**config.mk**
```make
export PLATFORM = ihp-sg13g2
export DESIGN_NAME = xls_add_tree_pipe
export DESIGN_NICKNAME = d
export VERILOG_FILES = /design/src/rtl/xls_add_tree_pkg.sv /design/src/rtl/xls_add_tree_level.sv /design/src/rtl/xls_add_tree_pipe.sv
export SDC_FILE = /design/constraint.sdc
export NUM_CORES = 1
export LEC_CHECK = 0
export BUFFER_PORTS_ARGS = -buffer_cell sg13g2_buf_4
export CAP_MARGIN = 5
export CORE_AREA = 24 24 233 277
export CTS_CLUSTER_DIAMETER = 150
export DETAILED_ROUTE_END_ITERATION = 8
export DIE_AREA = 0 0 257 301
export SLEW_MARGIN = 10
export SYNTH_ARGS = -nofsm -noshare
export SYNTH_HDL_FRONTEND = slang
export SYNTH_SLANG_ARGS = --single-unit
export TNS_END_PERCENT = 10
```
**constraint.sdc**
```tcl
create_clock -name clk -period 4.1 [get_ports clk]
set_input_delay 0.82 -clock clk [delete_from_list [all_inputs] [get_ports clk]]
set_output_delay 0.82 -clock clk [all_outputs]
set_load 0.005 [all_outputs]
```
**src/rtl/xls_add_tree_pkg.sv**
```systemverilog
// rtl/xls_add_tree_pkg.sv - shared constants and sizing functions for the pipelined adder tree
//
// Purpose: holds the operand-count limit and the constant functions that size
// the tree: how many registered adder levels a given operand count needs, and
// how many operands enter each level.
// Ports: none (package).
// Optional feature macro used by the files importing this package: XLS_ADD_TREE_OVF_EN.

package xls_add_tree_pkg;

    localparam int MAX_NUM_IN = 16;

    // Number of registered adder levels needed to reduce n operands to one.
    function automatic int num_levels(input int n);
        return $clog2(n);
    endfunction

    // Operand count entering adder level k (k = 0 is the raw operand vector).
    // Each level pairs neighbours, so the count halves rounding up.
    function automatic int level_width(input int n, input int k);
        int c;
        c = n;
        for (int i = 0; i < k; i++) begin
            c = (c + 1) / 2;
        end
        return c;
    endfunction

endpackage

```
**src/rtl/xls_add_tree_level.sv**
```systemverilog
// rtl/xls_add_tree_level.sv - one registered adder level of the tree with valid/ready
//
// Purpose: adds adjacent operand pairs (0+1, 2+3, ...) and registers the
// results; an unpaired last operand is registered unchanged. The stage holds a
// valid bit and loads whenever it is empty or its consumer takes its contents,
// so an empty stage keeps accepting while downstream stalls.
// Ports:
//   clk, rst_n         clock, asynchronous active-low reset (valid/ovf only)
//   in_valid/in_ready  upstream handshake; in_ready is this stage's load enable
//   in_data            N_IN operands, operand i at [i*WIDTH +: WIDTH]
//   in_ovf             sticky overflow arriving with the operands (macro on)
//   out_valid/out_ready downstream handshake
//   out_data           N_OUT = ceil(N_IN/2) results
//   out_ovf            sticky overflow aligned with out_data (macro on)
// Macro: XLS_ADD_TREE_OVF_EN adds the overflow ports and carry tracking.

module xls_add_tree_level
    import xls_add_tree_pkg::*;
#(
    parameter int WIDTH = 32,
    parameter int N_IN  = 3,
    localparam int N_OUT = (N_IN + 1) / 2
) (
    input  logic                   clk,
    input  logic                   rst_n,
    input  logic                   in_valid,
    output logic                   in_ready,
    input  logic [N_IN*WIDTH-1:0]  in_data,
`ifdef XLS_ADD_TREE_OVF_EN
    input  logic                   in_ovf,
    output logic                   out_ovf,
`endif
    output logic                   out_valid,
    input  logic                   out_ready,
    output logic [N_OUT*WIDTH-1:0] out_data
);

    logic                   valid_q, valid_d;
    logic [N_OUT*WIDTH-1:0] data_q, data_d;
    logic [N_OUT*WIDTH-1:0] comb_data;
    logic                   load;

`ifdef XLS_ADD_TREE_OVF_EN
    logic                   ovf_q, ovf_d;
    logic [N_OUT-1:0]       carry_vec;
`endif

    assign load      = !valid_q || out_ready;
    assign in_ready  = load;
    assign out_valid = valid_q;
    assign out_data  = data_q;

    genvar j;
    generate
        for (j = 0; j < N_OUT; j++) begin : gen_pair
            if (2 * j + 1 < N_IN) begin : g_add
`ifdef XLS_ADD_TREE_OVF_EN
                logic [WIDTH:0] sum;
                assign sum = {1'b0, in_data[2*j*WIDTH +: WIDTH]}
                           + {1'b0, in_data[(2*j+1)*WIDTH +: WIDTH]};
                assign comb_data[j*WIDTH +: WIDTH] = sum[WIDTH-1:0];
                assign carry_vec[j] = sum[WIDTH];
`else
                assign comb_data[j*WIDTH +: WIDTH] = in_data[2*j*WIDTH +: WIDTH]
                                                   + in_data[(2*j+1)*WIDTH +: WIDTH];
`endif
            end else begin : g_pass
                assign comb_data[j*WIDTH +: WIDTH] = in_data[2*j*WIDTH +: WIDTH];
`ifdef XLS_ADD_TREE_OVF_EN
                assign carry_vec[j] = 1'b0;
`endif
            end
        end
    endgenerate

    always_comb begin
        valid_d = valid_q;
        data_d  = data_q;
`ifdef XLS_ADD_TREE_OVF_EN
        ovf_d   = ovf_q;
`endif
        if (load) begin
            valid_d = in_valid;
            // Keep the old data when loading a bubble; it is invisible anyway.
            if (in_valid) begin
                data_d = comb_data;
            end
`ifdef XLS_ADD_TREE_OVF_EN
            ovf_d = in_valid && (in_ovf || (|carry_vec));
`endif
        end
    end

    always_ff @(posedge clk or negedge rst_n) begin
        if (!rst_n) begin
            valid_q <= 1'b0;
`ifdef XLS_ADD_TREE_OVF_EN
            ovf_q   <= 1'b0;
`endif
        end else begin
            valid_q <= valid_d;
`ifdef XLS_ADD_TREE_OVF_EN
            ovf_q   <= ovf_d;
`endif
        end
    end

    // Data path needs no reset: it is qualified by valid_q.
    always_ff @(posedge clk) begin
        data_q <= data_d;
    end

`ifdef XLS_ADD_TREE_OVF_EN
    assign out_ovf = ovf_q;
`endif

endmodule

```
**src/rtl/xls_add_tree_pipe.sv**
```systemverilog
// rtl/xls_add_tree_pipe.sv - pipelined modular adder tree with elastic valid/ready stages
//
// Purpose: sums NUM_IN unsigned WIDTH-bit operands modulo 2^WIDTH. An input
// register stage is followed by ceil(log2(NUM_IN)) registered adder levels,
// giving a latency of 1 + levels cycles with one result per cycle when the
// consumer never stalls. Every stage has its own valid bit so bubbles collapse.
// Ports:
//   clk, rst_n          clock, asynchronous active-low reset
//   in_valid/in_ready   operand vector handshake; in_ready never looks at in_valid
//   in_data             operands, operand i at [i*WIDTH +: WIDTH]
//   out_valid/out_ready result handshake
//   out_data            modular sum
//   out_ovf             a carry was lost in some addition (macro on only)
// Macro: XLS_ADD_TREE_OVF_EN enables the out_ovf port and overflow tracking.

module xls_add_tree_pipe
    import xls_add_tree_pkg::*;
#(
    parameter int WIDTH  = 32,
    parameter int NUM_IN = 3
) (
    input  logic                    clk,
    input  logic                    rst_n,
    input  logic                    in_valid,
    output logic                    in_ready,
    input  logic [NUM_IN*WIDTH-1:0] in_data,
    output logic                    out_valid,
    input  logic                    out_ready,
    output logic [WIDTH-1:0]        out_data
`ifdef XLS_ADD_TREE_OVF_EN
    ,
    output logic                    out_ovf
`endif
);

    localparam int D = num_levels(NUM_IN);

    logic                    in_valid_q, in_valid_d;
    logic [NUM_IN*WIDTH-1:0] in_data_q, in_data_d;
    logic                    in_load;

    // Per-level handshake signals, index = adder level.
    logic [D-1:0]            lvl_ready;
    logic [D-1:0]            lvl_valid;
`ifdef XLS_ADD_TREE_OVF_EN
    logic [D-1:0]            lvl_ovf;
`endif

    // Input stage: plain elastic register in front of the tree.
    assign in_load  = !in_valid_q || lvl_ready[0];
    assign in_ready = in_load;

    always_comb begin
        in_valid_d = in_valid_q;
        in_data_d  = in_data_q;
        if (in_load) begin
            in_valid_d = in_valid;
            if (in_valid) begin
                in_data_d = in_data;
            end
        end
    end

    always_ff @(posedge clk or negedge rst_n) begin
        if (!rst_n) begin
            in_valid_q <= 1'b0;
        end else begin
            in_valid_q <= in_valid_d;
        end
    end

    always_ff @(posedge clk) begin
        in_data_q <= in_data_d;
    end

    genvar k;
    generate
        for (k = 0; k < D; k++) begin : gen_lvl
            localparam int NI = level_width(NUM_IN, k);
            localparam int NO = level_width(NUM_IN, k + 1);

            logic               src_valid;
            logic [NI*WIDTH-1:0] src_data;
            logic               dst_ready;
            logic [NO*WIDTH-1:0] dat;
`ifdef XLS_ADD_TREE_OVF_EN
            logic               src_ovf;
`endif

            if (k == 0) begin : g_first
                assign src_valid = in_valid_q;
                assign src_data  = in_data_q;
`ifdef XLS_ADD_TREE_OVF_EN
                assign src_ovf   = 1'b0;
`endif
            end else begin : g_next
                assign src_valid = lvl_valid[k-1];
                assign src_data  = gen_lvl[k-1].dat;
`ifdef XLS_ADD_TREE_OVF_EN
                assign src_ovf   = lvl_ovf[k-1];
`endif
            end

            if (k == D - 1) begin : g_last
                assign dst_ready = out_ready;
            end else begin : g_inner
                assign dst_ready = lvl_ready[k+1];
            end

            xls_add_tree_level #(
                .WIDTH (WIDTH),
                .N_IN  (NI)
            ) u_level (
                .clk       (clk),
                .rst_n     (rst_n),
                .in_valid  (src_valid),
                .in_ready  (lvl_ready[k]),
                .in_data   (src_data),
`ifdef XLS_ADD_TREE_OVF_EN
                .in_ovf    (src_ovf),
                .out_ovf   (lvl_ovf[k]),
`endif
                .out_valid (lvl_valid[k]),
                .out_ready (dst_ready),
                .out_data  (dat)
            );
        end
    endgenerate

    assign out_valid = lvl_valid[D-1];
    assign out_data  = gen_lvl[D-1].dat;
`ifdef XLS_ADD_TREE_OVF_EN
    assign out_ovf   = lvl_ovf[D-1];
`endif

endmodule

```
**ihp-sg13g2_excerpts/config.mk**
```make
# From ihp-sg13g2/config.mk (excerpt)
# The design's config.mk overrides what is set with ?=.
export DONT_USE_CELLS += \
sg13g2_lgcp_1 \
sg13g2_sighold \
sg13g2_slgcp_1 \
sg13g2_dfrbp_2
export CORE_MARGIN ?= 17.5
export PLACE_DENSITY ?= 0.65
export MIN_ROUTING_LAYER    ?= Metal2
export MAX_ROUTING_LAYER    ?= Metal5
```
**ihp-sg13g2_excerpts/tech.lef**
```lef
# From ihp-sg13g2/lef/sg13g2_tech.lef (excerpt)
LAYER Metal1
  TYPE ROUTING ;
  DIRECTION HORIZONTAL ;
  PITCH 0.42 ;
  WIDTH 0.16 ;
END Metal1
LAYER Metal2
  TYPE ROUTING ;
  DIRECTION VERTICAL ;
  PITCH 0.48 ;
  WIDTH 0.20 ;
END Metal2
LAYER Metal3
  TYPE ROUTING ;
  DIRECTION HORIZONTAL ;
  PITCH 0.42 ;
  WIDTH 0.20 ;
END Metal3
LAYER Metal4
  TYPE ROUTING ;
  DIRECTION VERTICAL ;
  PITCH 0.48 ;
  WIDTH 0.20 ;
END Metal4
LAYER Metal5
  TYPE ROUTING ;
  DIRECTION HORIZONTAL ;
  PITCH 0.42 ;
  WIDTH 0.20 ;
END Metal5
# From ihp-sg13g2/lef/sg13g2_stdcell.lef (excerpt)
SITE CoreSite
  CLASS CORE ;
  SIZE 0.48 BY 3.78 ;
END CoreSite
```
**ihp-sg13g2_excerpts/setRC.tcl**
```tcl
# From ihp-sg13g2/setRC.tcl (excerpt)
# kohm/um and pF/um, for estimates until the routed wires are extracted.
set_layer_rc -layer Metal2 -resistance 2.53519E-03 -capacitance 1.69121E-04
set_layer_rc -layer Metal3 -resistance 1.54329E-03 -capacitance 1.82832E-04
set_layer_rc -layer Metal4 -resistance 6.31424E-04 -capacitance 1.66454E-04
set_layer_rc -layer Metal5 -resistance 6.84051E-04 -capacitance 8.57431E-05
set_wire_rc -signal -resistance 2.07259E-03 -capacitance 1.73072E-04
set_wire_rc -clock -resistance 2.48603E-03 -capacitance 1.44812E-04
```
**ihp-sg13g2_excerpts/cells.lib**
```liberty
/* Parts of the Liberty data used for synthesis and timing (excerpt, values as in the source).
   Cells: for some kinds of gate, the type with the most total area after synthesis. Some cells of
   the worst setup path after layout are included. Delay tables are given for some arcs of that
   path, cut to the rows and columns near its slews and loads. Where several tables fit an arc's
   edges, the slowest sets its delay; tables that set no delay on this path are left out. Everything
   else is left out. */
/* ihp-sg13g2/lib/sg13g2_stdcell_typ_1p20V_25C.lib */
library (sg13g2_stdcell_typ_1p20V_25C) {
  delay_model : table_lookup;
  capacitive_load_unit (1,pf);
  leakage_power_unit : "1pW";
  time_unit : "1ns";
  voltage_unit : "1V";
  nom_temperature : 25;
  nom_voltage : 1.2;
  operating_conditions (sg13g2_stdcell_typ_1p20V_25C) {
    process : 1;
    temperature : 25;
    voltage : 1.2;
  }
  lu_table_template (TIMING_DELAY_7x7ds1) {
    variable_1 : input_net_transition;
    variable_2 : total_output_net_capacitance;
  }
  cell (sg13g2_a221oi_1) {
    area : 14.5152;
    pin (Y) {
      direction : "output";
      function : "!((A1*A2)+(B1*B2)+C1)";
      timing () {
        related_pin : "A2";
        timing_sense : negative_unate;
        timing_type : combinational;
        when : "(A1 * B1 * !B2 * !C1)";
        cell_rise (TIMING_DELAY_7x7ds1) {
          index_1 ("0.0966, 0.174");
          index_2 ("0.001, 0.0234, 0.039");
          values ( \
            "0.148888, 0.349803, 0.48724", \
            "0.16945, 0.373222, 0.510878" \
          );
        }
      }
    }
    pin (A1) {
      direction : "input";
      capacitance : 0.00296655;
    }
    pin (A2) {
      direction : "input";
      capacitance : 0.00300247;
    }
    pin (B1) {
      direction : "input";
      capacitance : 0.00292453;
    }
    pin (B2) {
      direction : "input";
      capacitance : 0.00302059;
    }
    pin (C1) {
      direction : "input";
      capacitance : 0.0028559;
    }
  }
  cell (sg13g2_dfrbpq_1) {
    area : 48.9888;
    cell_leakage_power : 510.516;
    pin (Q) {
      direction : "output";
      function : "IQ";
    }
    pin (CLK) {
      direction : "input";
      capacitance : 0.00276968;
    }
    pin (D) {
      direction : "input";
      capacitance : 0.00141962;
    }
    pin (RESET_B) {
      direction : "input";
      capacitance : 0.00508666;
    }
    ff (IQ,IQN) {
      clear : "RESET_B'";
      clocked_on : "CLK";
      next_state : "D";
    }
  }
  cell (sg13g2_mux2_1) {
    area : 18.144;
    cell_leakage_power : 246.339;
    pin (X) {
      direction : "output";
      function : "(!S*A0)+(S*A1)";
    }
    pin (A0) {
      direction : "input";
      capacitance : 0.00278055;
    }
    pin (A1) {
      direction : "input";
      capacitance : 0.00288461;
    }
    pin (S) {
      direction : "input";
      capacitance : 0.00505031;
    }
  }
  cell (sg13g2_nand4_1) {
    area : 10.8864;
    pin (Y) {
      direction : "output";
      function : "!(A*B*C*D)";
      timing () {
        related_pin : "C";
        timing_sense : negative_unate;
        timing_type : combinational;
        cell_fall (TIMING_DELAY_7x7ds1) {
          index_1 ("0.0966, 0.174");
          index_2 ("0.001, 0.0234");
          values ( \
            "0.10484, 0.287102", \
            "0.122763, 0.31317" \
          );
        }
      }
    }
    pin (A) {
      direction : "input";
      capacitance : 0.00287103;
    }
    pin (B) {
      direction : "input";
      capacitance : 0.00301034;
    }
    pin (C) {
      direction : "input";
      capacitance : 0.00302907;
    }
    pin (D) {
      direction : "input";
      capacitance : 0.00299934;
    }
  }
  cell (sg13g2_o21ai_1) {
    area : 9.072;
    pin (Y) {
      direction : "output";
      function : "!((A1+A2)*B1)";
      timing () {
        related_pin : "A1";
        timing_sense : negative_unate;
        timing_type : combinational;
        cell_rise (TIMING_DELAY_7x7ds1) {
          index_1 ("0.0966, 0.174, 0.3294");
          index_2 ("0.001, 0.0234, 0.039");
          values ( \
            "0.0953483, 0.256032, 0.363672", \
            "0.113884, 0.283765, 0.391799", \
            "0.14018, 0.334521, 0.447091" \
          );
        }
      }
    }
    pin (A1) {
      direction : "input";
      capacitance : 0.00337155;
    }
    pin (A2) {
      direction : "input";
      capacitance : 0.0033406;
    }
    pin (B1) {
      direction : "input";
      capacitance : 0.00320963;
    }
  }
  cell (sg13g2_xnor2_1) {
    area : 14.5152;
    cell_leakage_power : 194.767;
    pin (Y) {
      direction : "output";
      function : "!(A^B)";
    }
    pin (A) {
      direction : "input";
      capacitance : 0.00562179;
    }
    pin (B) {
      direction : "input";
      capacitance : 0.00508831;
    }
  }
  cell (sg13g2_xor2_1) {
    area : 14.5152;
    pin (X) {
      direction : "output";
      function : "(A^B)";
      timing () {
        related_pin : "B";
        timing_sense : positive_unate;
        timing_type : combinational;
        when : "!A";
        cell_rise (TIMING_DELAY_7x7ds1) {
          index_1 ("0.0966, 0.174, 0.3294");
          index_2 ("0.001, 0.0234");
          values ( \
            "0.106176, 0.236836", \
            "0.127468, 0.258204", \
            "0.158904, 0.289961" \
          );
        }
      }
    }
    pin (A) {
      direction : "input";
      capacitance : 0.00574527;
    }
    pin (B) {
      direction : "input";
      capacitance : 0.00513561;
    }
  }
}
```
==> Cells and area after synthesis, for the excerpt's cell types <==
{ "synth_cell_usage": {"columns": ["cell", "count", "area_um2"], "rows": [
  ["dfrbpq_1", 195, 9552.8],
  ["mux2_1", 127, 2304.3],
  ["xnor2_1", 74, 1074.1],
  ["o21ai_1", 113, 1025.1],
  ["xor2_1", 51, 740.3],
  ["a221oi_1", 13, 188.7],
  ["nand4_1", 13, 141.5],
  ["types not in the excerpt (22)", 421, 3534.2],
  ["all cells", 1007, 18561.1]
]} }

==> Cell delays on the worst setup path of the routed design <==
Loads are pin plus wire capacitance. Wire resistance can move a delay away from a plain table lookup.
{ "layout_launch": {"path_kind": "register -> register", "launch_clock_arrival_ns": 0.3720} }
{ "layout_path_arcs": {"columns": ["cell", "pins", "edge_in_out", "wire_delay_in_ns", "in_slew_ns", "fanout", "load_cap_pF", "cell_delay_ns", "t_out_ns"], "rows": [
  ["dfrbpq_1", "CLK -> Q", "rise -> rise", 0.0000, 0.0262, 7, 0.0297, 0.2426, 0.6146],
  ["xor2_1", "B -> X", "rise -> rise", 0.0002, 0.1259, 3, 0.0142, 0.1912, 0.8061],
  ["nand4_1", "C -> Y", "rise -> fall", 0.0001, 0.1430, 2, 0.0120, 0.2072, 1.0134],
  ["nor4_2", "A -> Y", "fall -> rise", 0.0001, 0.1701, 3, 0.0156, 0.2408, 1.2543],
  ["or2_1", "A -> X", "rise -> rise", 0.0002, 0.1898, 4, 0.0272, 0.1989, 1.4534],
  ["a221oi_1", "A1 -> Y", "rise -> fall", 0.0007, 0.1172, 4, 0.0197, 0.1856, 1.6397],
  ["o21ai_1", "A1 -> Y", "fall -> rise", 0.0004, 0.1609, 3, 0.0166, 0.2277, 1.8678],
  ["a221oi_1", "A1 -> Y", "rise -> fall", 0.0002, 0.1987, 2, 0.0109, 0.1722, 2.0403],
  ["a221oi_1", "A2 -> Y", "fall -> rise", 0.0001, 0.1332, 3, 0.0173, 0.3057, 2.3461],
  ["a221oi_1", "B1 -> Y", "rise -> fall", 0.0002, 0.2737, 2, 0.0087, 0.1645, 2.5108],
  ["o21ai_1", "A1 -> Y", "fall -> rise", 0.0000, 0.1292, 1, 0.0069, 0.1466, 2.6574],
  ["xnor2_1", "B -> Y", "rise -> rise", 0.0001, 0.1085, 1, 0.0042, 0.1132, 2.7708],
  ["o21ai_1", "A2 -> Y", "rise -> fall", 0.0000, 0.0814, 1, 0.0017, 0.0614, 2.8322]
]} }
{ "layout_capture": {"t_arrival_ns": 2.8322, "required_ns": 4.3523, "setup_slack_ns": 1.5201} }

==> metrics.yaml <==
cts:
  cts_hold_buf: 0
  htreeDepth: 5
  cts_setup_buffers: 0
  clock_sinks: 195
  clockBufferDepth: 3
  cts_root_buf: "buf_8"
  cts_resized: 0
  insertion_delay_ps: 380
  clkTransAtPathRegs_ps: 30
  cts_buffers: 49
  cts_tree: "done"
synth:
  synth_comb_area_leader: "multiplexers"
  syn_avg_cell_area_um2: 18.43
  yosysUniqueCellTypes: 29
  ys.flop_type: "dfrbpq_1"
  ys_ff_latch: 195
  synthesis.area_mm2: 0.01856
  synth_xor_area_share_pct: 9.775
  synthSimpleGateAreaFrac_pct: 12.19
  syn_inst: 1007
  synth.yosys.seq_area_share_pct: 51.47
  ys_warn_count: 1
  synthMuxAreaShare_pct: 12.41
  synth_compound_area_share_pct: 10.26
place:
  place.gp.congestion: 0.5070
  placed_area_mm2: 0.02161
  port_buffers: 133
  place_ws_ps: 1522
  hpwl_um: 26650
power_and_ir_drop:
  combPwrFrac_pct: 25.1
  p_switching_mw: 1.793
  leakage_nw: 1955
  p_int_mw: 5.359
  clkPwrFrac_pct: 24.4
  power_density_mw_per_mm2: 309.3
  switching_share_pct: 25.06
  peakVddDrop_mv: 7.363
  p_seq_share_pct: 50.5
drt:
  initialDrtViolationCount: 199
  viasPerCell: 5.327
  wire_per_inst_um: 24.29
  antenna_left: 0
  postRouteWirelength_um: 32860
  drc: 0
  vias: 7207
  drt_first_pass_iters: 4
worst_setup_path:
  crit_fanout: 7
  cp_top_family: "compound AO/OA/AOI/OAI gates"
  start_kind: "flip-flop"
  crit_top_cell: "a221oi_1"
  r2r-start: "gen_lvl[0].src_data[40]"
  rr_endpoint: "gen_lvl[0].u_level.out_data[31]"
  rrSetupSlack_ps: 1520
  endpoint_kind: "flip-flop"
  crit_required_ps: 4350
  critical_path_buf_inv_count: 0
  crit_chain: "xor2_1 -> nand4_1 -> nor4_2 -> or2_1 -> a221oi_1 -> o21ai_1 -> a221oi_1 -> a221oi_1 -> a221oi_1 -> o21ai_1 -> xnor2_1 -> o21ai_1"
  r2r_cells: 12
  crit_arrival_ps: 2830
  slowest_stage: "a221oi_1"
  crit_path_max_incr_delay_ps: 310
  critical_path_class: "reg2reg"
min_path:
  hold_depth: 2
  min-delay-path-class: "reg2reg"
  min_from: "gen_lvl[1].u_level.out_data[11]"
  hold_path_end: "gen_lvl[1].u_level.out_data[11]"
sta:
  finalClockSkew_ps: 5.556
  worstMarginPinSlew_ps: 323.7
  period_minus_slack_ps: 2580
  rsz0062_at_grt: "no"
  max_freq_ghz: 0.3876
  final_hold_viol_count: 0
  relSlewSlack_pct: 87.09
  finalCritPeriodShare_pct: 62.92
  finalSetupViolCount: 0
  drv_fanout: 1
  setup_ws_ps: 1520
  slew_violations: 0
  fin_setup_tns_ps: 0
finish:
  n_antenna_cell: 0
  design_area_mm2: 0.02313
  fillerInstances: 3097
  drive_above_1_share_pct: 13.60
  layout.nets: 1452
  area_growth_pct: 24.60
  utilization_pct: 44.40
global_routing:
  grt_usage_pct: 5.700
  overflow: 0
  grt_pass1_wl_um: 50010
  grt_pass1_vias: 7561
  antenna_found_initial: 0
  grt_max_degree: 17
floorplan:
  taps: 0
  start_util_pct: 35.63
  core_area_mm2: 0.05209
  ioPinCount: 134
  row_count: 66
  die_w_um: 257
  die_h_um: 301
  dieArea_mm2: 0.07736
status:
  violations: "max-fanout violations"
  run_status: "finished, violations left"
job:
  maxCapViolCount: 0
## cell type report
class | instances | area [µm²] | area share, %
flip-flops and latches | 195 | 9553 | 41.30
multi-input cells | 714 | 8286 | 35.83
repair buffers | 173 | 2228 | 9.634
clock buffers | 49 | 1504 | 6.503
tie cells | 192 | 1393 | 6.025
inverters | 27 | 147.0 | 0.6354
clock inverters | 3 | 16.33 | 0.07060
## tightest hold or removal path, delay by kind of cell, from the launching register on
kind            cells  cell delay (ps)
flops               1              180
simple gates        1               40
compound gates      1               40
## stage by stage
stage               std cells  total power [mW]  hold WS, ps
floorplan                1198             4.860        269.9
global placement         1301             5.433        276.7
detailed placement       1301             5.482        279.3
CTS                      1353             7.253        287.8
global route             1353             7.590        301.8
finish                   1353             7.154        281.7
## cells in the final DEF, fill, tap and decap left out, types with 33 or more instances in the layout
cell type and instances:
dfrbpq_1 195, tiehi 192, buf_4 134, mux2_1 127, o21ai_1 113, nand2_1 95
xnor2_1 74, xor2_1 51, nor2_1 46, a21oi_1 41, buf_1 39, buf_8 33
## routing by layer
layer   vias up  routed length [µm]  share of wire [%]  track usage (%)
Metal5        -                  40               0.12                0
Metal4        2                 442                1.3                0
Metal3       74               14950                 45            9.497
Metal2     3043               17430                 53            13.70
Metal1     4088                   -                  -                -
## power by group through the flow
stage / sequential (mW) / clock (mW) / combinational [mW]
final: 3.61 / 1.74 / 1.80
after global routing: 3.69 / 1.87 / 2.03
after CTS: 3.63 / 1.78 / 1.84
after detailed placement: 3.65 / 0 / 1.83
after global placement: 3.63 / 0 / 1.80
after floorplan: 3.46 / 0 / 1.40
## cells in the mapped netlist (2+ instances only)
library cell / n / area [µm²]
a21o_1: 20 / 254.0
a21oi_1: 41 / 372.0
a221oi_1: 13 / 188.7
a22oi_1: 6 / 65.09
and2_1: 22 / 199.6
and3_1: 7 / 88.91
buf_1: 65 / 471.7
buf_2: 3 / 27.22
dfrbpq_1: 195 / 9553
inv_1: 27 / 147.0
mux2_1: 127 / 2304
nand2_1: 95 / 689.5
nand2b_1: 13 / 117.9
nand3_1: 19 / 172.4
nand3b_1: 2 / 25.40
nand4_1: 13 / 141.5
nor2_1: 46 / 333.8
nor2b_1: 11 / 99.79
nor3_1: 11 / 99.79
nor4_1: 3 / 32.66
o21ai_1: 113 / 1025
or2_1: 25 / 226.8
xnor2_1: 74 / 1074
xor2_1: 51 / 740.3
## cells by family (layout without fill, tap and decap cells)
family	count (synthesis)	count (layout)
and+or+nand+nor	269	269
DFF	195	195
AOI/OAI and AO/OA	193	193
muxes	127	127
xor gates and xnor gates	125	125
buffers and inverters	97	252
other	1	192
## state kept, by name, summed over array words and instances (netlist names)
signal,cells
gen_lvl.src_data,96
gen_lvl.src_valid,1
gen_lvl.u_level.out_data,96
gen_lvl.u_level.out_valid,2
## worst max-delay path by stage
stage | startpoint | to | slack (ps) | depth (start not counted)
floorplan | gen_lvl[0].src_data[40] | gen_lvl[0].u_level.out_data[31] | 1870 | 14
global placement | gen_lvl[0].src_data[40] | gen_lvl[0].u_level.out_data[31] | 1630 | 12
detailed placement | gen_lvl[0].src_data[40] | gen_lvl[0].u_level.out_data[31] | 1520 | 12
CTS | gen_lvl[0].src_data[40] | gen_lvl[0].u_level.out_data[31] | 1500 | 12
global route | gen_lvl[0].src_data[40] | gen_lvl[0].u_level.out_data[31] | 1240 | 12
finish | gen_lvl[0].src_data[40] | gen_lvl[0].u_level.out_data[31] | 1520 | 12
Note: power is estimated with default switching activity, not from simulation.
